### config.mk
export PLATFORM = asap7
export DESIGN_NAME = demux_count_sequencer
export DESIGN_NICKNAME = d
export VERILOG_FILES = /design/src/rtl/demux_count_sequencer.sv
export SDC_FILE = /design/constraint.sdc
export NUM_CORES = 1
export LEC_CHECK = 0
export BUFFER_PORTS_ARGS = -buffer_cell BUFx2_ASAP7_75t_R
export CAP_MARGIN = 30
export CORE_UTILIZATION = 40
export CORNER = WC
export CTS_BUF_LIST = BUFx2_ASAP7_75t_R
export DETAILED_ROUTE_END_ITERATION = 6
export PLACE_DENSITY = 0.66
export REMOVE_ABC_BUFFERS = 1
export SYNTH_ARGS = -nofsm -noshare
export SYNTH_HDL_FRONTEND = slang
export SYNTH_SLANG_ARGS = --single-unit
### constraint.sdc
# times in ps, capacitances in fF
create_clock -name i_Clk -period 560 [get_ports i_Clk]
set_clock_uncertainty 20 [all_clocks]
set_input_delay 56 -clock i_Clk [delete_from_list [all_inputs] [get_ports i_Clk]]
set_output_delay 56 -clock i_Clk [all_outputs]
set_load 3 [all_outputs]
### src/rtl/demux_count_sequencer.sv
// LED sequencer: a free-running tick counter paces STATIC, CHASE, BOUNCE and ALL
// patterns onto a registered LED vector, with a one-cycle tick pulse per wrap.
module demux_count_sequencer #(
  parameter int NUM_LEDS    = 4,
  parameter int SEL_WIDTH   = 2,
  parameter int COUNT_LIMIT = 4194303
) (
  input  logic                 i_Clk,
  input  logic                 i_Rst_L,
  input  logic                 i_Enable,
  input  logic [1:0]           i_Mode,
  input  logic [SEL_WIDTH-1:0] i_Sel,
  output logic [NUM_LEDS-1:0]  o_LED,
  output logic                 o_Tick
);

  localparam int CW = $clog2(COUNT_LIMIT + 1);
  localparam int PW = $clog2(NUM_LEDS);

  localparam logic [CW-1:0] CNT_LAST = CW'(COUNT_LIMIT);
  localparam logic [CW-1:0] CNT_ZERO = {CW{1'b0}};
  localparam logic [CW-1:0] CNT_ONE  = CW'(1);
  localparam logic [PW-1:0] POS_LAST = PW'(NUM_LEDS - 1);
  localparam logic [PW-1:0] POS_ZERO = {PW{1'b0}};
  localparam logic [PW-1:0] POS_ONE  = PW'(1);

  localparam logic [1:0] MODE_STATIC = 2'd0;
  localparam logic [1:0] MODE_CHASE  = 2'd1;
  localparam logic [1:0] MODE_BOUNCE = 2'd2;
  localparam logic [1:0] MODE_ALL    = 2'd3;

  logic [CW-1:0]       cnt_r;
  logic                tog_r;
  logic [PW-1:0]       pos_r;
  logic                dir_r;
  logic [1:0]          prev_mode_r;
  logic                chg_d_r;

  logic                chg_s;
  logic                tick_s;
  logic [CW-1:0]       cnt_nxt_s;
  logic                tog_nxt_s;
  logic [PW-1:0]       pos_nxt_s;
  logic                dir_nxt_s;
  logic                led_upd_s;
  logic [NUM_LEDS-1:0] led_pat_s;
  logic [NUM_LEDS-1:0] led_nxt_s;

  // Next-state: mode change wins over the tick; position/direction move only on ticks
  always_comb begin
    chg_s     = (i_Mode != prev_mode_r);
    tick_s    = i_Enable & ~chg_s & (cnt_r == CNT_LAST);
    cnt_nxt_s = cnt_r;
    tog_nxt_s = tog_r;
    pos_nxt_s = pos_r;
    dir_nxt_s = dir_r;
    if (chg_s) begin
      cnt_nxt_s = CNT_ZERO;
      pos_nxt_s = POS_ZERO;
      dir_nxt_s = 1'b0;
    end else if (i_Enable) begin
      if (tick_s) begin
        cnt_nxt_s = CNT_ZERO;
        tog_nxt_s = ~tog_r;
        case (i_Mode)
          MODE_CHASE: begin
            if (pos_r == POS_LAST) begin
              pos_nxt_s = POS_ZERO;
            end else begin
              pos_nxt_s = pos_r + POS_ONE;
            end
          end
          MODE_BOUNCE: begin
            // Direction flips on arrival at an end so the end value is never repeated
            if (!dir_r) begin
              if (pos_r == POS_LAST) begin
                pos_nxt_s = pos_r - POS_ONE;
                dir_nxt_s = 1'b1;
              end else begin
                pos_nxt_s = pos_r + POS_ONE;
                dir_nxt_s = ((pos_r + POS_ONE) == POS_LAST);
              end
            end else begin
              if (pos_r == POS_ZERO) begin
                pos_nxt_s = POS_ONE;
                dir_nxt_s = 1'b0;
              end else begin
                pos_nxt_s = pos_r - POS_ONE;
                dir_nxt_s = (pos_r != POS_ONE);
              end
            end
          end
          default: begin
            pos_nxt_s = pos_r;
            dir_nxt_s = dir_r;
          end
        endcase
      end else begin
        cnt_nxt_s = cnt_r + CNT_ONE;
      end
    end else begin
      cnt_nxt_s = cnt_r;
    end
  end

  // LED pattern from current state; refreshed while enabled and for two cycles around a mode change
  always_comb begin
    led_pat_s = {NUM_LEDS{1'b0}};
    led_upd_s = i_Enable | chg_s | chg_d_r;
    case (i_Mode)
      MODE_STATIC: begin
        for (int i = 0; i < NUM_LEDS; i++) begin
          led_pat_s[i] = (int'(i_Sel) == i) ? tog_r : 1'b0;
        end
      end
      MODE_CHASE, MODE_BOUNCE: begin
        for (int i = 0; i < NUM_LEDS; i++) begin
          led_pat_s[i] = (int'(pos_r) == i);
        end
      end
      MODE_ALL: led_pat_s = {NUM_LEDS{tog_r}};
      default:  led_pat_s = {NUM_LEDS{1'b0}};
    endcase
    if (led_upd_s) begin
      led_nxt_s = led_pat_s;
    end else begin
      led_nxt_s = o_LED;
    end
  end

  // State and output registers with synchronous active-low reset
  always_ff @(posedge i_Clk) begin
    prev_mode_r <= i_Mode;
    if (!i_Rst_L) begin
      cnt_r   <= CNT_ZERO;
      tog_r   <= 1'b0;
      pos_r   <= POS_ZERO;
      dir_r   <= 1'b0;
      chg_d_r <= 1'b0;
      o_Tick  <= 1'b0;
      o_LED   <= {NUM_LEDS{1'b0}};
    end else begin
      cnt_r   <= cnt_nxt_s;
      tog_r   <= tog_nxt_s;
      pos_r   <= pos_nxt_s;
      dir_r   <= dir_nxt_s;
      chg_d_r <= chg_s;
      o_Tick  <= tick_s;
      o_LED   <= led_nxt_s;
    end
  end

endmodule

### asap7_excerpts/config.mk
# From asap7/config.mk (excerpt)
# A value set with ?= is a default, which the design's own settings replace.
export DONT_USE_CELLS          = *x1p*_ASAP7* *xp*_ASAP7*
export DONT_USE_CELLS          += SDF* ICG*
export MIN_ROUTING_LAYER       ?= M2
export MIN_CLK_ROUTING_LAYER   ?= M4
export MAX_ROUTING_LAYER       ?= M7
### asap7_excerpts/tech.lef
# From asap7/lef/asap7_tech_1x_201209.lef (excerpt)
LAYER M1
  TYPE ROUTING ;
  DIRECTION VERTICAL ;
  PITCH 0.036 ;
  WIDTH 0.018 ;
END M1
LAYER M2
  TYPE ROUTING ;
  DIRECTION HORIZONTAL ;
  WIDTH 0.018 ;
  PITCH 0.045 0.036 ;
END M2
LAYER M3
  TYPE ROUTING ;
  DIRECTION VERTICAL ;
  PITCH 0.036 ;
  WIDTH 0.018 ;
END M3
LAYER M4
  TYPE ROUTING ;
  DIRECTION HORIZONTAL ;
  PITCH 0.048 ;
  WIDTH 0.024 ;
END M4
LAYER M5
  TYPE ROUTING ;
  DIRECTION VERTICAL ;
  PITCH 0.048 ;
  WIDTH 0.024 ;
END M5
LAYER M6
  TYPE ROUTING ;
  DIRECTION HORIZONTAL ;
  PITCH 0.064 ;
  WIDTH 0.032 ;
END M6
LAYER M7
  TYPE ROUTING ;
  DIRECTION VERTICAL ;
  PITCH 0.064 ;
  WIDTH 0.032 ;
  TYPE ROUTING ;
  DIRECTION VERTICAL ;
END M7
# From asap7/lef/asap7sc7p5t_28_R_1x_220121a.lef (excerpt)
SITE asap7sc7p5t
  CLASS CORE ;
  SIZE 0.054 BY 0.270 ;
END asap7sc7p5t
### asap7_excerpts/setRC.tcl
# From asap7/setRC.tcl (excerpt)
# kohm/um and fF/um, for estimates until the routed wires are extracted.
set_layer_rc -layer M2 -resistance 4.62311E-02 -capacitance 1.84542E-01
set_layer_rc -layer M3 -resistance 3.63251E-02 -capacitance 1.53955E-01
set_layer_rc -layer M4 -resistance 2.03083E-02 -capacitance 1.89434E-01
set_layer_rc -layer M5 -resistance 1.93005E-02 -capacitance 1.71593E-01
set_layer_rc -layer M6 -resistance 1.18619E-02 -capacitance 1.76146E-01
set_layer_rc -layer M7 -resistance 1.25311E-02 -capacitance 1.47030E-01
set_wire_rc -signal -resistance 3.23151E-02 -capacitance 1.73323E-01
set_wire_rc -clock -resistance 5.13971E-02 -capacitance 1.44549E-01
### asap7_excerpts/cells.lib
/* An excerpt, not the whole library; the values are those that the flow read. Cells: for some kinds
   of gate, the type with the most total area after synthesis of the first run. It also covers part
   of the worst setup path after layout of the first run. Some of that path's arcs have their delay
   table, with only the index points near the path's slews and loads. Where several tables fit an
   arc's edges, the slowest sets its delay; tables that set no delay on this path are left out.
   Further tables are examples, with their first few index points only. Units and nominal
   conditions, the same in each file, are given once. Everything else is left out. */
/* asap7/lib/NLDM/asap7sc7p5t_SEQ_RVT_SS_nldm_220123.lib */
library (asap7sc7p5t_SEQ_RVT_SS_nldm_220123) {
  delay_model : table_lookup;
  capacitive_load_unit (1,ff);
  leakage_power_unit : "1pW";
  time_unit : "1ps";
  voltage_unit : "1V";
  nom_temperature : 100;
  nom_voltage : 0.63;
  operating_conditions (PVT_0P63V_100C) {
    process : 1;
    temperature : 100;
    voltage : 0.63;
  }
  lu_table_template (delay_template_7x7) {
    variable_1 : input_net_transition;
    variable_2 : total_output_net_capacitance;
  }
  power_lut_template (passive_power_template_7x1) {
    variable_1 : input_transition_time;
  }
  cell (DFFHQNx1_ASAP7_75t_R) {
    area : 0.2916;
    leakage_power () {
      value : 3148.24;
    }
    pin (QN) {
      direction : output;
      function : "IQN";
      timing () {
        related_pin : "CLK";
        timing_sense : non_unate;
        timing_type : rising_edge;
        cell_fall (delay_template_7x7) {
          index_1 ("20, 40, 80, 160");
          index_2 ("1.44, 2.88, 5.76");
          values ( \
            "82.6789, 95.7604, 114.813", \
            "89.5065, 102.591, 121.647", \
            "100.137, 113.216, 132.27", \
            "115.02, 128.135, 147.19" \
          );
        }
      }
    }
    pin (CLK) {
      direction : input;
      capacitance : 0.446638;
      rise_capacitance : 0.446567;
      fall_capacitance : 0.446638;
      internal_power () {
        when : "(!D * !QN)";
        fall_power (passive_power_template_7x1) {
          index_1 ("5, 10");
          values ( \
            "0.451302, 0.449199" \
          );
        }
      }
    }
    pin (D) {
      direction : input;
      capacitance : 0.524726;
      rise_capacitance : 0.524726;
      fall_capacitance : 0.518657;
    }
    ff (IQN,IQNN) {
      clocked_on : "CLK";
      next_state : "!D";
    }
  }
}
/* asap7/lib/NLDM/asap7sc7p5t_SIMPLE_RVT_SS_nldm_211120.lib.gz */
library (asap7sc7p5t_SIMPLE_RVT_SS_nldm_211120) {
  lu_table_template (delay_template_7x7_x1) {
    variable_1 : input_net_transition;
    variable_2 : total_output_net_capacitance;
  }
  power_lut_template (power_template_7x7_x1) {
    variable_1 : input_transition_time;
    variable_2 : total_output_net_capacitance;
  }
  cell (AND2x2_ASAP7_75t_R) {
    area : 0.08748;
    leakage_power () {
      value : 2258.46;
    }
    pin (Y) {
      direction : output;
      function : "(A * B)";
      timing () {
        related_pin : "B";
        timing_sense : positive_unate;
        timing_type : combinational;
        cell_rise (delay_template_7x7_x1) {
          index_1 ("10, 20, 40");
          index_2 ("1.44, 2.88, 5.76");
          values ( \
            "29.6422, 35.3243, 45.3045", \
            "32.8624, 38.5289, 48.544", \
            "39.1545, 44.7979, 54.791" \
          );
        }
      }
    }
    pin (A) {
      direction : input;
      capacitance : 0.447496;
      rise_capacitance : 0.447496;
      fall_capacitance : 0.437154;
    }
    pin (B) {
      direction : input;
      capacitance : 0.490388;
      rise_capacitance : 0.489888;
      fall_capacitance : 0.490388;
    }
  }
  cell (OR2x2_ASAP7_75t_R) {
    area : 0.08748;
    pin (Y) {
      direction : output;
      function : "(A) + (B)";
      timing () {
        related_pin : "A";
        timing_sense : positive_unate;
        timing_type : combinational;
        cell_fall (delay_template_7x7_x1) {
          index_1 ("40, 80");
          index_2 ("1.44, 2.88");
          values ( \
            "44.2834, 49.4875", \
            "52.104, 57.5934" \
          );
        }
      }
    }
    pin (A) {
      direction : input;
      capacitance : 0.473034;
      rise_capacitance : 0.464643;
      fall_capacitance : 0.473034;
    }
    pin (B) {
      direction : input;
      capacitance : 0.486821;
      rise_capacitance : 0.486821;
      fall_capacitance : 0.485815;
    }
  }
  cell (OR5x1_ASAP7_75t_R) {
    area : 0.11664;
    pin (Y) {
      direction : output;
      function : "(A) + (B) + (C) + (D) + (E)";
      timing () {
        related_pin : "E";
        timing_sense : positive_unate;
        timing_type : combinational;
        cell_fall (delay_template_7x7_x1) {
          index_1 ("5, 10, 20");
          index_2 ("5.76, 11.52, 23.04");
          values ( \
            "106.953, 137.914, 195.008", \
            "108.141, 139.049, 196.184", \
            "110.042, 140.961, 198.074" \
          );
        }
      }
    }
    pin (A) {
      direction : input;
      capacitance : 0.483058;
      rise_capacitance : 0.483058;
      fall_capacitance : 0.480976;
    }
    pin (B) {
      direction : input;
      capacitance : 0.434739;
      rise_capacitance : 0.428503;
      fall_capacitance : 0.434739;
    }
    pin (C) {
      direction : input;
      capacitance : 0.433194;
      rise_capacitance : 0.425076;
      fall_capacitance : 0.433194;
    }
    pin (D) {
      direction : input;
      capacitance : 0.434474;
      rise_capacitance : 0.424912;
      fall_capacitance : 0.434474;
    }
    pin (E) {
      direction : input;
      capacitance : 0.47167;
      rise_capacitance : 0.461119;
      fall_capacitance : 0.47167;
    }
  }
  cell (OR5x2_ASAP7_75t_R) {
    area : 0.13122;
    pin (Y) {
      direction : output;
      function : "(A) + (B) + (C) + (D) + (E)";
      timing () {
        related_pin : "C";
        timing_sense : positive_unate;
        timing_type : combinational;
        cell_fall (delay_template_7x7_x1) {
          index_1 ("80, 160");
          index_2 ("1.44, 2.88");
          values ( \
            "96.1683, 104.304", \
            "107.225, 115.6" \
          );
        }
      }
    }
    pin (A) {
      direction : input;
      capacitance : 0.482378;
      rise_capacitance : 0.482378;
      fall_capacitance : 0.475361;
    }
    pin (B) {
      direction : input;
      capacitance : 0.432073;
      rise_capacitance : 0.428502;
      fall_capacitance : 0.432073;
    }
    pin (C) {
      direction : input;
      capacitance : 0.430421;
      rise_capacitance : 0.424835;
      fall_capacitance : 0.430421;
    }
    pin (D) {
      direction : input;
      capacitance : 0.432765;
      rise_capacitance : 0.425255;
      fall_capacitance : 0.432765;
    }
    pin (E) {
      direction : input;
      capacitance : 0.470521;
      rise_capacitance : 0.460639;
      fall_capacitance : 0.470521;
    }
  }
  cell (XOR2x2_ASAP7_75t_R) {
    area : 0.16038;
    leakage_power () {
      value : 3291.53;
    }
    pin (Y) {
      direction : output;
      function : "(A * !B) + (!A * B)";
      timing () {
        related_pin : "B";
        timing_sense : negative_unate;
        timing_type : combinational;
        when : "A";
        cell_rise (delay_template_7x7_x1) {
          index_1 ("10, 20, 40");
          index_2 ("1.44, 2.88");
          values ( \
            "49.7618, 55.7399", \
            "53.2917, 59.2748", \
            "59.9333, 65.8999" \
          );
        }
      }
      internal_power () {
        related_pin : "B";
        when : "!A";
        rise_power (power_template_7x7_x1) {
          index_1 ("5, 10");
          index_2 ("1.44, 2.88, 5.76");
          values ( \
            "0.156537, 0.161325, 0.166706", \
            "0.155576, 0.160171, 0.165596" \
          );
        }
      }
    }
    pin (A) {
      direction : input;
      capacitance : 0.847255;
      rise_capacitance : 0.783507;
      fall_capacitance : 0.847255;
    }
    pin (B) {
      direction : input;
      capacitance : 0.901156;
      rise_capacitance : 0.901156;
      fall_capacitance : 0.893152;
    }
  }
}
# Word-level counts from Yosys, hierarchy flattened
# Index checks and enable logic that the tools add are counted.
# classes
n_addsub	3
eq_ne	14
n_mux	14
n_bitwise	7
reduce_logical	10
# ops
cell	n
$add 22x1->22 const B	1
$eq 22x22->1 const B	1
$mux 22	1
$eq 2x2->1 const B	8
$pmux 4 s3	1
$reduce_and 3->1	3
$logic_not 2->1	4
$mux 2	4
$mux 1	7
$eq 2x1->1 const B	3
$pmux 2 s2	1
$reduce_or 2->1	2
$not 1->1	3
$add 2x1->2 const B	1
$and 1x1->1	2
$ne 2x1->1 const B	1
$ne 2x2->1	1
$or 1x1->1	2
$reduce_bool 2->1	1
$sub 2x1->2 const B	1
# word_totals
register_bits	34
inputBits	7
out_inout_bits	5
elab_cells	56

# Depth between registers and ports, before layout
# Gate-level depths: netlist of the first run.
# depth
ltp_word	5
mapped_depth	7
mapped_depth_nobuf	5

# Worst setup path before layout of the first run
# OpenSTA, ideal clock, no wires.
# synth_path
path_kind	reg-to-reg
from	register cnt_r[5]
to	register cnt_r[19]
setup_time_ps	28.1
t_arrival_ps	440.1
required_time_ps	511.9
path_slack_ps	71.8
stages_incl_launch_ff	7
path_buffers	1
synth_period_minus_slack_ps	488.2
path_cell_list	DFFHQNx1 -> OR4x1 -> BUFx6f -> OR4x2 -> OR5x2 -> XOR2x2 -> AND2x2
# synth_via
elab_chain_len	3
word_cells_on_any_way	4
cone_classes	add/sub (1); eq/ne (1); mux (1); bitwise (1)
# synth_lines
element	line	rtl
from (decl)	32	logic [CW-1:0] cnt_r;
from (signal assigned)	143	cnt_r <= cnt_nxt_s;
parallel branches: the longest is 2 deep, another holds $add 22x1->22	n/a	
$mux 22 *	62	if (tick_s) begin
# Mark *: on every way between the ends.
# A chain may end at the register's enable or synchronous reset.

# Worst setup path in the final report of the first run
# layout_path
from	register cnt_r[1]
to	register cnt_r[19]
# Same word-level chain as after synthesis.

# Cells and area after synthesis of the first run, for the excerpt's cell types
# synth_cell_usage
cell_type	n	area_um2
DFFHQNx1	34	9.914
XOR2x2	14	2.245
AND2x2	16	1.400
OR5x2	3	0.394
OR5x1	3	0.350
OR2x2	3	0.262
other types (18)	104	9.623
total	177	24.188

# Cell delays on the worst setup path of the routed design of the first run
# Extracted parasitics: loads include the wires, and delays are computed at the effective capacitance, not at the whole load.
# layout_launch
path_kind	reg-to-reg
launch_clk_at_ps	74.9
# layout_path_arcs
cell_type	pins	edge_in_out	wire_delay_in_ps	in_slew_ps	fanout	load_cap_fF	cell_delay_ps	t_out_ps
DFFHQNx1	CLK->QN	rise->fall	0.0	47.5	3	2.42	100.4	175.3
OR2x2	A->Y	fall->fall	0.1	51.0	3	1.79	47.7	223.1
OR5x1	E->Y	fall->fall	0.1	20.0	13	9.45	128.7	351.8
OR5x2	C->Y	fall->fall	2.6	119.8	1	0.92	98.7	453.1
XOR2x2	B->Y	fall->rise	0.1	30.3	1	0.56	53.0	506.2
AND2x2	B->Y	rise->rise	0.0	14.1	1	0.62	27.7	533.9
# layout_capture
t_arrival_ps	534.0
required_time_ps	601.0
path_slack_ps	67.0

==> metrics.md, run 1 <==
| Metric | Value |
|---|---|
| Outcome | `completed` |
| Row cnt | `28` |
| Share of layout cells above drive strength 1 | `41.3%` |
| Critical Path Slowest Stage Cell | `OR5x1` |
| IO buf count | `11` |
| Unrepaired setup endpoints after global routing | `no` |
| Number of hold violations in the final report | `0` |
| Top sig layer | `M5` |
| Nets | `196` |
| Switching Fraction | `23.7%` |
| Die Span X | `9.78 um` |
| Worst-margin pin slew | `147 ps` |
| WL M2 | `145 um` |
| Worst R2R Setup Slack | `67 ps` |
| Max-slew headroom | `54.0%` |
| Final setup violating endpoints | `0` |
| Synth async-reset ratio | `0%` |
| Antenna Cells | `0` |
| Max clock buf depth | `2` |
| Final GP Congestion | `0.522` |
| CTS sink count | `34` |
| Crit path cell chain | `OR2x2, OR5x1, OR5x2, XOR2x2, AND2x2` |
| Netlist cell types | `24` |
| Routed wl M3 | `192 um` |
| Clk pwr share | `29.4%` |
| 1st-iter DRT viols | `29` |
| Post-Route WL | `370 um` |
| HPWL Detailed | `261 um` |
| CP peak stage delay | `129 ps` |
| Top cells by area, synth | `DFFHQNx1 41%, XOR2x2 9.3%, AND2x2 5.8%` |
| Final worst path period share | `88.0%` |
| Seq pwr share | `62.4%` |
| #FFs+latches synth | `34` |
| DR vias | `1534` |
| Leakage power | `320 nW` |
| CTS tree | `built` |
| Die height | `9.78 um` |
| CTS clk-pin slew, worst paths | `48 ps` |
| M4 routed WL | `17 um` |
| Fin area | `26.6 um^2` |
| Power density cells | `3460 nW/um^2` |
| Largest net degree at the start of global routing | `25` |
| Synth Cell Area | `24.2 um^2` |
| Non-Filler Instances | `245` |
| Vias per inst | `6.26` |
| Switching Power | `0.0218 mW` |
| Wirelength per Cell | `1.51 um` |
| Tot GR Track Use | `5.04%` |
| GRT Residual Overflow | `0` |
| First-pass iteration count of the detailed router | `4` |
| Fillers | `276` |
| Max-slew violation count | `0` |
| Clock tree root buffer cell | `BUFx2` |
| Post-CTS setup repair buffer count | `0` |
| First-pass GRT wire length | `640 um` |
| IO Pins | `12` |
| Worst setup SP type | `flop` |
| Internal power | `0.0701 mW` |
| CP endpoint kind | `flop` |
| Area leader, netlist | `DFFHQNx1` |
| Critical Path RT | `601 ps` |
| Antenna-violating nets left | `0` |
| F_max | `2.03 GHz` |
| Core Region | `58.4 um^2` |
| DIE AREA | `95.6 um^2` |
| Max-Cap Viols | `0` |
| Synth top area share | `41.0%` |
| Placed Area | `25.8 um^2` |
| Kind of critical path | `reg2reg` |
| Seq/Total Area, Yosys | `41.0%` |
| Syn Inst Count | `177` |
| Gate power share | `8.2%` |
| H-Tree Depth | `2` |
| Final setup TNS | `0 ps` |
| Min Tclk post-route | `493 ps` |
| Hold/Removal Path Class | `in2reg` |
| TritonCTS Buffers | `5` |
| Placed cells | `234` |
| Syn Area/Cell | `0.137 um^2` |
| Area growth, synth to finish | `10.1%` |
| Peak fanout along the critical path | `13` |
| Critical Path AT | `534 ps` |
| Remaining DRCs | `0` |
| Synth warn | `1` |
| Number of global-route vias before repair | `1513` |
| Worst-skew pair later-pin latency | `75 ps` |
| Most common flop cell mapped by yosys | `DFFHQNx1` |
| Starting Density | `41.4%` |
| Max IR drop VDD | `0.000945 V` |
==> per-stage QoR <==
stage | setup WS, ps | hold slack [ps] | util (%) | total power [mW]
after floorplan | 72.7 | 20.0 | - | 0.0650
after global placement | 74.9 | 60.0 | 44.2 | 0.0670
after detailed placement | 71.0 | 60.7 | 44.2 | 0.0672
after CTS | 69.1 | 0.199 | 45.5 | 0.0928
after global routing | 58.9 | 2.12 | 45.6 | 0.0950
final | 67.0 | 6.85 | 45.6 | 0.0922
==> cell usage in the layout, fill, tap and decap left out, drive strengths merged <==
cell type / synthesis / routed
XNOR2: 5 / 5
AND2: 16 / 16
OA211: 4 / 4
INV: 15 / 15
DFFHQN: 34 / 34
OR5: 6 / 6
AND3: 13 / 13
OR2: 3 / 3
AO32: 3 / 3
OR4: 15 / 15
AO33: 2 / 2
NAND2: 11 / 11
OA21: 1 / 1
OR3: 13 / 13
OAI21: 5 / 5
NOR2: 4 / 4
XOR2: 14 / 14
AOI21: 1 / 1
BUF: 11 / 23
AO22: 1 / 1
==> cells in the mapped netlist (all sizes together) (2+ instances only) <==
library cell  number
OR4               15
AO33               2
OR2                3
BUF               11
AND2              16
AND3              13
OA211              4
XNOR2              5
AO32               3
OR3               13
OR5                6
INV               15
XOR2              14
OAI21              5
DFFHQN            34
NOR2               4
NAND2             11
==> per-layer routing <==
layer	vias up	track usage [%]
M1	634	-
M2	820	10.1
M3	67	10.7
M4	13	1.42
M5	0	2.27
M6	0	0
M7	-	0
==> sequential cells by signal, summed over array words and instances, names as in the netlist <==
signal / flops
cnt_r: 22
o_LED: 4
pos_r: 2
prev_mode_r: 2
chg_d_r: 1
dir_r: 1
o_Tick: 1
tog_r: 1
==> cell type report <==
class	count	area, um^2	share of cell area (%)
Tap cell	56	1.63	6.13
Clock buffer	7	0.510	1.92
Multi-Input combinational cell	117	12.7	47.9
Sequential cell	34	9.91	37.2
Timing Repair Buffer	16	1.17	4.38
Inverter	15	0.656	2.46
==> logic make-up (layout without fill, tap and decap cells) <==
family	after synthesis	in the layout	synth area share [%]
AND/OR/NAND/NOR	81	81	31.6
XOR/XNOR	19	19	12.7
AO/OA/AOI/OAI	17	17	8.44
buffers and inverters	26	38	6.33
flip-flops	34	34	41.0
==> what timing repair did <==
item                      4_1_cts  5_1_grt
hold endpoints to repair        4        1
hold buffers                    3        1
resized for setup               0        0
==> worst paths after layout <==
kind | cells past startpoint | endpoint | from
setup / recovery | 5 | cnt_r[19] | cnt_r[1]
hold / removal | 2 | prev_mode_r[1] | i_Mode[1]
setup reg to reg | 5 | cnt_r[19] | cnt_r[1]
hold reg to reg | 2 | cnt_r[2] | cnt_r[2]
==> critical path, delay by kind of cell, from the launching register on <==
| family | cells | cell delay [ps] |
|---|---|---|
| XOR/XNOR | 1 | 53 |
| flip-flops | 1 | 100 |
| AND/OR/NAND/NOR | 4 | 303 |
==> power by group through the flow <==
stage / clock network [mW] / registers (mW) / logic (mW)
after CTS: 0.0278 / 0.0575 / 0.00753
after detailed placement: 0 / 0.0599 / 0.00722
after floorplan: 0 / 0.0599 / 0.00515
final: 0.0271 / 0.0575 / 0.00760
after global routing: 0.0294 / 0.0575 / 0.00803
after global placement: 0 / 0.0599 / 0.00708
No activity file was read; power rests on OpenSTA's default activity.
==> inputs of run 2 (changes only) <==
CORE_UTILIZATION = 25   (was 40)
PLACE_DENSITY = 0.49   (was 0.66)
==> metrics.md, run 2 (synthesized netlist as in run 1, its figures left out) <==
| Metric | Value |
|---|---|
| HPWL Detailed | `254 um (-2.7%)` |
| Critical Path RT | `595 ps (-6 ps)` |
| Max-slew violation count | `0 (unchanged)` |
| Antenna Cells | `0 (unchanged)` |
| WL M2 | `175 um (+21%)` |
| Number of hold violations in the final report | `0 (unchanged)` |
| Tot Pwr | `0.0914 mW (-0.88%)` |
| Wirelength per Cell | `1.43 um (-5.2%)` |
| Die Span X | `11.8 um (+21%)` |
| Tot GR Track Use | `3.56% (-1.5 points)` |
| Area growth, synth to finish | `12.2%` |
| Worst setup SP type | `flop` |
| Worst-margin pin slew | `145 ps (-1.97 ps)` |
| Row cnt | `36 (+29%)` |
| CP endpoint kind | `flop` |
| Multi-input gate area | `12.7 um^2 (unchanged)` |
| DR vias | `1450 (-5.5%)` |
| Gate power share | `8.4% (+0.2 points)` |
| H-Tree Depth | `2 (unchanged)` |
| Routed wl M3 | `171 um (-11%)` |
| DIE AREA | `140 um^2 (+47%)` |
| Switching Power | `0.0229 mW (+4.9%)` |
| GRT Residual Overflow | `0 (unchanged)` |
| Final setup TNS | `0 ps (unchanged)` |
| CTS tree | `built` |
| Max IR drop VDD | `0.000723 V (-23%)` |
| Die height | `11.8 um (+21%)` |
| Max-slew headroom | `54.6% (+0.62 points)` |
| Peak fanout along the critical path | `13 (unchanged)` |
| Largest register by flop count | `cnt_r` |
| Post-Route WL | `375 um (+1.4%)` |
| TritonCTS Buffers | `5 (unchanged)` |
| Remaining DRCs | `0 (unchanged)` |
| IO Pins | `12 (unchanged)` |
| Power density cells | `3370 nW/um^2 (-2.7%)` |
| Fillers | `436 (+58%)` |
| Worst R2R Setup Slack | `64 ps (-3 ps)` |
| IO buf count | `11 (unchanged)` |
| Placed Area | `26.3 um^2 (+1.8%)` |
| Clk pwr share | `28.7% (-0.7 points)` |
| Largest register FFs | `22 (unchanged)` |
| Hold Slack | `21.9 ps (+15.0 ps)` |
| Regs by FF count | `cnt_r (22), o_LED (4)` |
| Nets | `197 (+0.51%)` |
| FF/Latch Area | `9.91 um^2 (unchanged)` |
| Starting Density | `25.5% (-16 points)` |
| Worst-skew pair later-pin latency | `78 ps (+3 ps)` |
| F_max | `2.01 GHz (-0.69%)` |
| Final GP Congestion | `0.509 (-2.5%)` |
| Core Region | `95.0 um^2 (+63%)` |
| CTS clk-pin slew, worst paths | `46 ps (-2 ps)` |
| M4 routed WL | `19 um (+12%)` |
| Unrepaired setup endpoints after global routing | `no` |
| Kind of critical path | `reg2reg` |
| Share of layout cells above drive strength 1 | `41.6% (+0.31 points)` |
| Fin area | `27.1 um^2 (+1.9%)` |
| Internal power | `0.0682 mW (-2.7%)` |
| Leakage power | `320 nW (+0.15%)` |
| Hold/Removal Path Class | `in2reg` |
| Clock tree root buffer cell | `BUFx2` |
| Min Tclk post-route | `496 ps (+3.42 ps)` |
| Seq pwr share | `62.9% (+0.5 points)` |
| Number of global-route vias before repair | `1438 (-5.0%)` |
| Final setup violating endpoints | `0 (unchanged)` |
| Critical Path AT | `532 ps (-2 ps)` |
| CTS sink count | `34 (unchanged)` |
| First-pass GRT wire length | `633 um (-1.1%)` |
| Max-Cap Viols | `0 (unchanged)` |
| Switching Fraction | `25.1% (+1.4 points)` |
| Most common cell after layout, fill and taps aside | `DFFHQNx1` |
| Largest net degree at the start of global routing | `25 (unchanged)` |
| Max clock buf depth | `2 (unchanged)` |
| Post-CTS setup repair buffer count | `0 (unchanged)` |
| Vias per inst | `5.53 (-12%)` |
| First-pass iteration count of the detailed router | `2 (-2)` |
| Final worst path period share | `88.6% (+0.61 points)` |
| Commonest cells after routing, fill and taps aside | `34 x DFFHQNx1, 22 x BUFx2, 16 x AND2x2` |
| 1st-iter DRT viols | `22 (-24%)` |
| Antenna-violating nets left | `0 (unchanged)` |
| Outcome | `completed` |
==> run 2: repair_timing <==
item,in CTS,in global routing
endpoints found under the hold margin,5,0
hold buffers,5,0
resized for setup,0,0
==> run 2: area by class of cell <==
class,instances,area share [%]
Timing Repair Buffer,17,4.57
Sequential cell,34,36.5
Clock buffer,5,1.34
Multi-Input combinational cell,117,47.0
Clock inverter,2,0.430
Tap cell,72,7.74
Inverter,15,2.42
==> run 2: per-stage QoR <==
step,utilization [%],worst slack (ps),cells
final,28.6,63.6,262
after floorplan,-,72.7,166
after detailed placement,27.7,68.8,250
after global placement,27.7,71.8,250
after CTS,28.6,61.5,262
after global routing,28.6,51.5,262
==> run 2: worst paths after layout <==
check / cells past startpoint / end / from
min reg2reg: 2 / cnt_r[2] / cnt_r[2]
max reg2reg: 5 / cnt_r[19] / cnt_r[1]
max: 5 / cnt_r[19] / cnt_r[1]
min: 3 / cnt_r[0] / i_Rst_L
==> run 2: power groups by stage <==
stage          combinational [mW]  clock (mW)  sequential, mW
4_1_cts                   0.00780      0.0270          0.0575
5_1_grt                   0.00821      0.0288          0.0575
2_1_floorplan             0.00515           0          0.0599
3_3_place_gp              0.00733           0          0.0599
3_5_place_dp              0.00732           0          0.0599
6_report                  0.00768      0.0262          0.0575
==> run 2: layer usage <==
| layer | track usage, % | vias up | share of wire [%] |
|---|---|---|---|
| M5 | 1.23 | 0 | 2.7 |
| M1 | - | 636 | - |
| M4 | 1.42 | 13 | 5.1 |
| M6 | 0 | 0 | 0 |
| M3 | 6.67 | 37 | 46 |
| M2 | 8.14 | 764 | 47 |
| M7 | 0 | - | 0 |
==> run 2: critical path, stage by stage (launching register included) <==
cell,delay [ps]
DFFHQNx1,99
OR2x2,47
OR5x1,127
OR5x2,99
XOR2x2,53
AND2x2,28
==> inputs of run 3 (changes only) <==
SETUP_SLACK_MARGIN = 5.0   (was not set)
clock period = 520 ps   (was 560 ps; I/O delays follow)
==> metrics.md, run 3 (synthesized netlist as in run 1, its figures left out) <==
| Metric | Value |
|---|---|
| Max IR drop VDD | `0.000881 V (+22%)` |
| Final GP Congestion | `0.501 (-1.7%)` |
| Nets | `203 (+3.0%)` |
| Max clock buf depth | `2 (unchanged)` |
| Worst r2r src | `cnt_r[2]` |
| Crit. Startpoint | `cnt_r[2]` |
| Critical Path AT | `520 ps (-11 ps)` |
| First-pass GRT wire length | `649 um (+2.5%)` |
| CP peak stage delay | `122 ps (-6 ps)` |
| Final worst path period share | `93.6% (+4.9 points)` |
| Reg2reg end | `cnt_r[11]` |
| Area growth, synth to finish | `13.7%` |
| Final setup TNS | `0 ps (unchanged)` |
| Wirelength per Cell | `1.44 um (+0.74%)` |
| Number of global-route vias before repair | `1503 (+4.5%)` |
| Levels on crit path | `6 (+1)` |
| IO buf count | `11 (unchanged)` |
| Starting Density | `25.5% (unchanged)` |
| Crit path cell chain | `OR2x2, OR5x1, BUFx2, OR4x2, NAND2x1, AND3x1` |
| Worst-margin pin slew | `131 ps (-14.7 ps)` |
| Post-CTS setup repair buffer count | `0 (unchanged)` |
| DIE AREA | `140 um^2 (unchanged)` |
| Max-Cap Viols | `0 (unchanged)` |
| CTS tree | `built` |
| Critical Path RT | `554 ps (-41 ps)` |
| Clock tree root buffer cell | `BUFx2` |
| CP top delay family | `simple AND/OR/NAND/NOR gates` |
| Worst R2R Setup Slack | `34 ps (-30 ps)` |
| Unrepaired setup endpoints after global routing | `no` |
| Fillers | `442 (+1.4%)` |
| Leakage power | `328 nW (+2.4%)` |
| TritonCTS Buffers | `5 (unchanged)` |
| Non-Filler Instances | `267 (+1.9%)` |
| Multi-input gate area | `12.7 um^2 (unchanged)` |
| Peak fanout along the critical path | `12 (-1)` |
| Die Span X | `11.8 um (unchanged)` |
| Worst setup SP type | `flop` |
| Max-slew headroom | `59.1% (+4.6 points)` |
| Antenna Cells | `0 (unchanged)` |
| Critical Path Slowest Stage Cell | `OR5x1` |
| Antenna-violating nets left | `0 (unchanged)` |
| CTS clk-pin slew, worst paths | `44 ps (-2 ps)` |
| M4 routed WL | `21 um (+11%)` |
| Min Tclk post-route | `486 ps (-9.97 ps)` |
| Commonest cells after routing, fill and taps aside | `34 x DFFHQNx1, 28 x BUFx2, 16 x AND2x2` |
| Die height | `11.8 um (unchanged)` |
| IO Pins | `12 (unchanged)` |
| Reg2reg path depth | `6 (+1)` |
| CTS sink count | `34 (unchanged)` |
| CP endpoint kind | `flop` |
| Kind of critical path | `reg2reg` |
| Routed wl M3 | `174 um (+1.8%)` |
| Largest register FFs | `22 (unchanged)` |
| Placed cells | `256 (+2.4%)` |
| Bufs and invs on worst path | `1 (+1)` |
| F_max | `2.06 GHz (+2.0%)` |
| Row cnt | `36 (unchanged)` |
| GRT Residual Overflow | `0 (unchanged)` |
| Remaining DRCs | `0 (unchanged)` |
| Post-Route WL | `385 um (+2.7%)` |
| 1st-iter DRT viols | `14 (-36%)` |
| Worst Setup EP | `cnt_r[11]` |
| DR vias | `1521 (+4.9%)` |
| H-Tree Depth | `2 (unchanged)` |
| Number of hold violations in the final report | `0 (unchanged)` |
| FF/Latch Area | `9.91 um^2 (unchanged)` |
| Max-slew violation count | `0 (unchanged)` |
| First-pass iteration count of the detailed router | `2 (unchanged)` |
| Power density cells | `3520 nW/um^2 (+4.6%)` |
| Vias per inst | `5.70 (+2.9%)` |
| Largest net degree at the start of global routing | `25 (unchanged)` |
| Hold/Removal Path Class | `in2reg` |
| Largest register by flop count | `cnt_r` |
| Core Region | `95.0 um^2 (unchanged)` |
| Final setup violating endpoints | `0 (unchanged)` |
| Outcome | `completed` |
| Regs by FF count | `cnt_r (22), o_LED (4)` |
| WL M2 | `180 um (+2.9%)` |
| Tot GR Track Use | `3.62% (+0.060 points)` |
| HPWL Detailed | `273 um (+7.6%)` |
| Most common cell after layout, fill and taps aside | `DFFHQNx1` |
| Worst-skew pair later-pin latency | `75 ps (-3 ps)` |
| Share of layout cells above drive strength 1 | `43.1% (+1.5 points)` |
## run 3: cell types whose count changed in the layout (fill, tap and decap cells not counted), sizes merged
| cell | before | now |
|---|---|---|
| BUF | 22 | 28 |
| INV | 17 | 16 |
## run 3: power by group
part	internal, mW	total (mW)	leakage [nW]	switching, mW
Clock	0.00812	0.0266	5.42	0.0185
Sequential	0.0613	0.0618	87.5	0.000440
Combinational	0.00377	0.00850	235	0.00449
Total	0.0732	0.0969	328	0.0234
## run 3: worst reg2reg max path: stages (launching register included)
cell	delay (ps)
DFFHQNx1	91
OR2x2	46
OR5x1	122
BUFx2	60
OR4x2	70
NAND2x1	19
AND3x1	38
## run 3: per-layer routing
| metal | vias to the layer above | track usage, % | share of wire, % |
|---|---|---|---|
| M7 | - | 0 | 0 |
| M6 | 0 | 0 | 0 |
| M5 | 0 | 0.994 | 2.3 |
| M4 | 13 | 1.34 | 5.5 |
| M3 | 39 | 6.67 | 45 |
| M2 | 822 | 8.73 | 47 |
| M1 | 647 | - | - |
## run 3: repair_timing
action | in CTS | in global routing
resized for setup | 0 | 0
hold endpoints to repair | 6 | 0
hold buffers | 5 | 0
## run 3: layout make-up
cell class	instances	share of cell area, %
clock inverter	1	0.212
sequential	34	36.0
clock buffer	5	1.32
tap	72	7.63
inverter	15	2.38
timing repair buffer	23	6.09
multi-input combinational	117	46.3
## run 3: worst min path at each step
stage	startpoint	end	slack (ps)	cells past startpoint
finish	i_Rst_L	cnt_r[0]	19	3
global route	i_Enable	cnt_r[0]	15	3
CTS	i_Rst_L	cnt_r[0]	18	3
detailed placement	i_Mode[0]	prev_mode_r[0]	57	1
global placement	i_Mode[0]	prev_mode_r[0]	57	1
floorplan	i_Mode[0]	prev_mode_r[0]	16	0
## run 3: metrics by stage
step	power (mW)	setup slack (ps)	instance area, um^2	hold WS, ps	utilization (%)
2_1_floorplan	0.0700	32.7	23.3	16.0	-
3_3_place_gp	0.0726	43.4	26.7	57.0	28.1
3_5_place_dp	0.0725	40.0	26.7	56.9	28.1
4_1_cts	0.0982	33.9	27.5	18.0	29.0
5_1_grt	0.100	19.6	27.5	15.0	29.0
6_report	0.0969	33.5	27.5	19.0	29.0
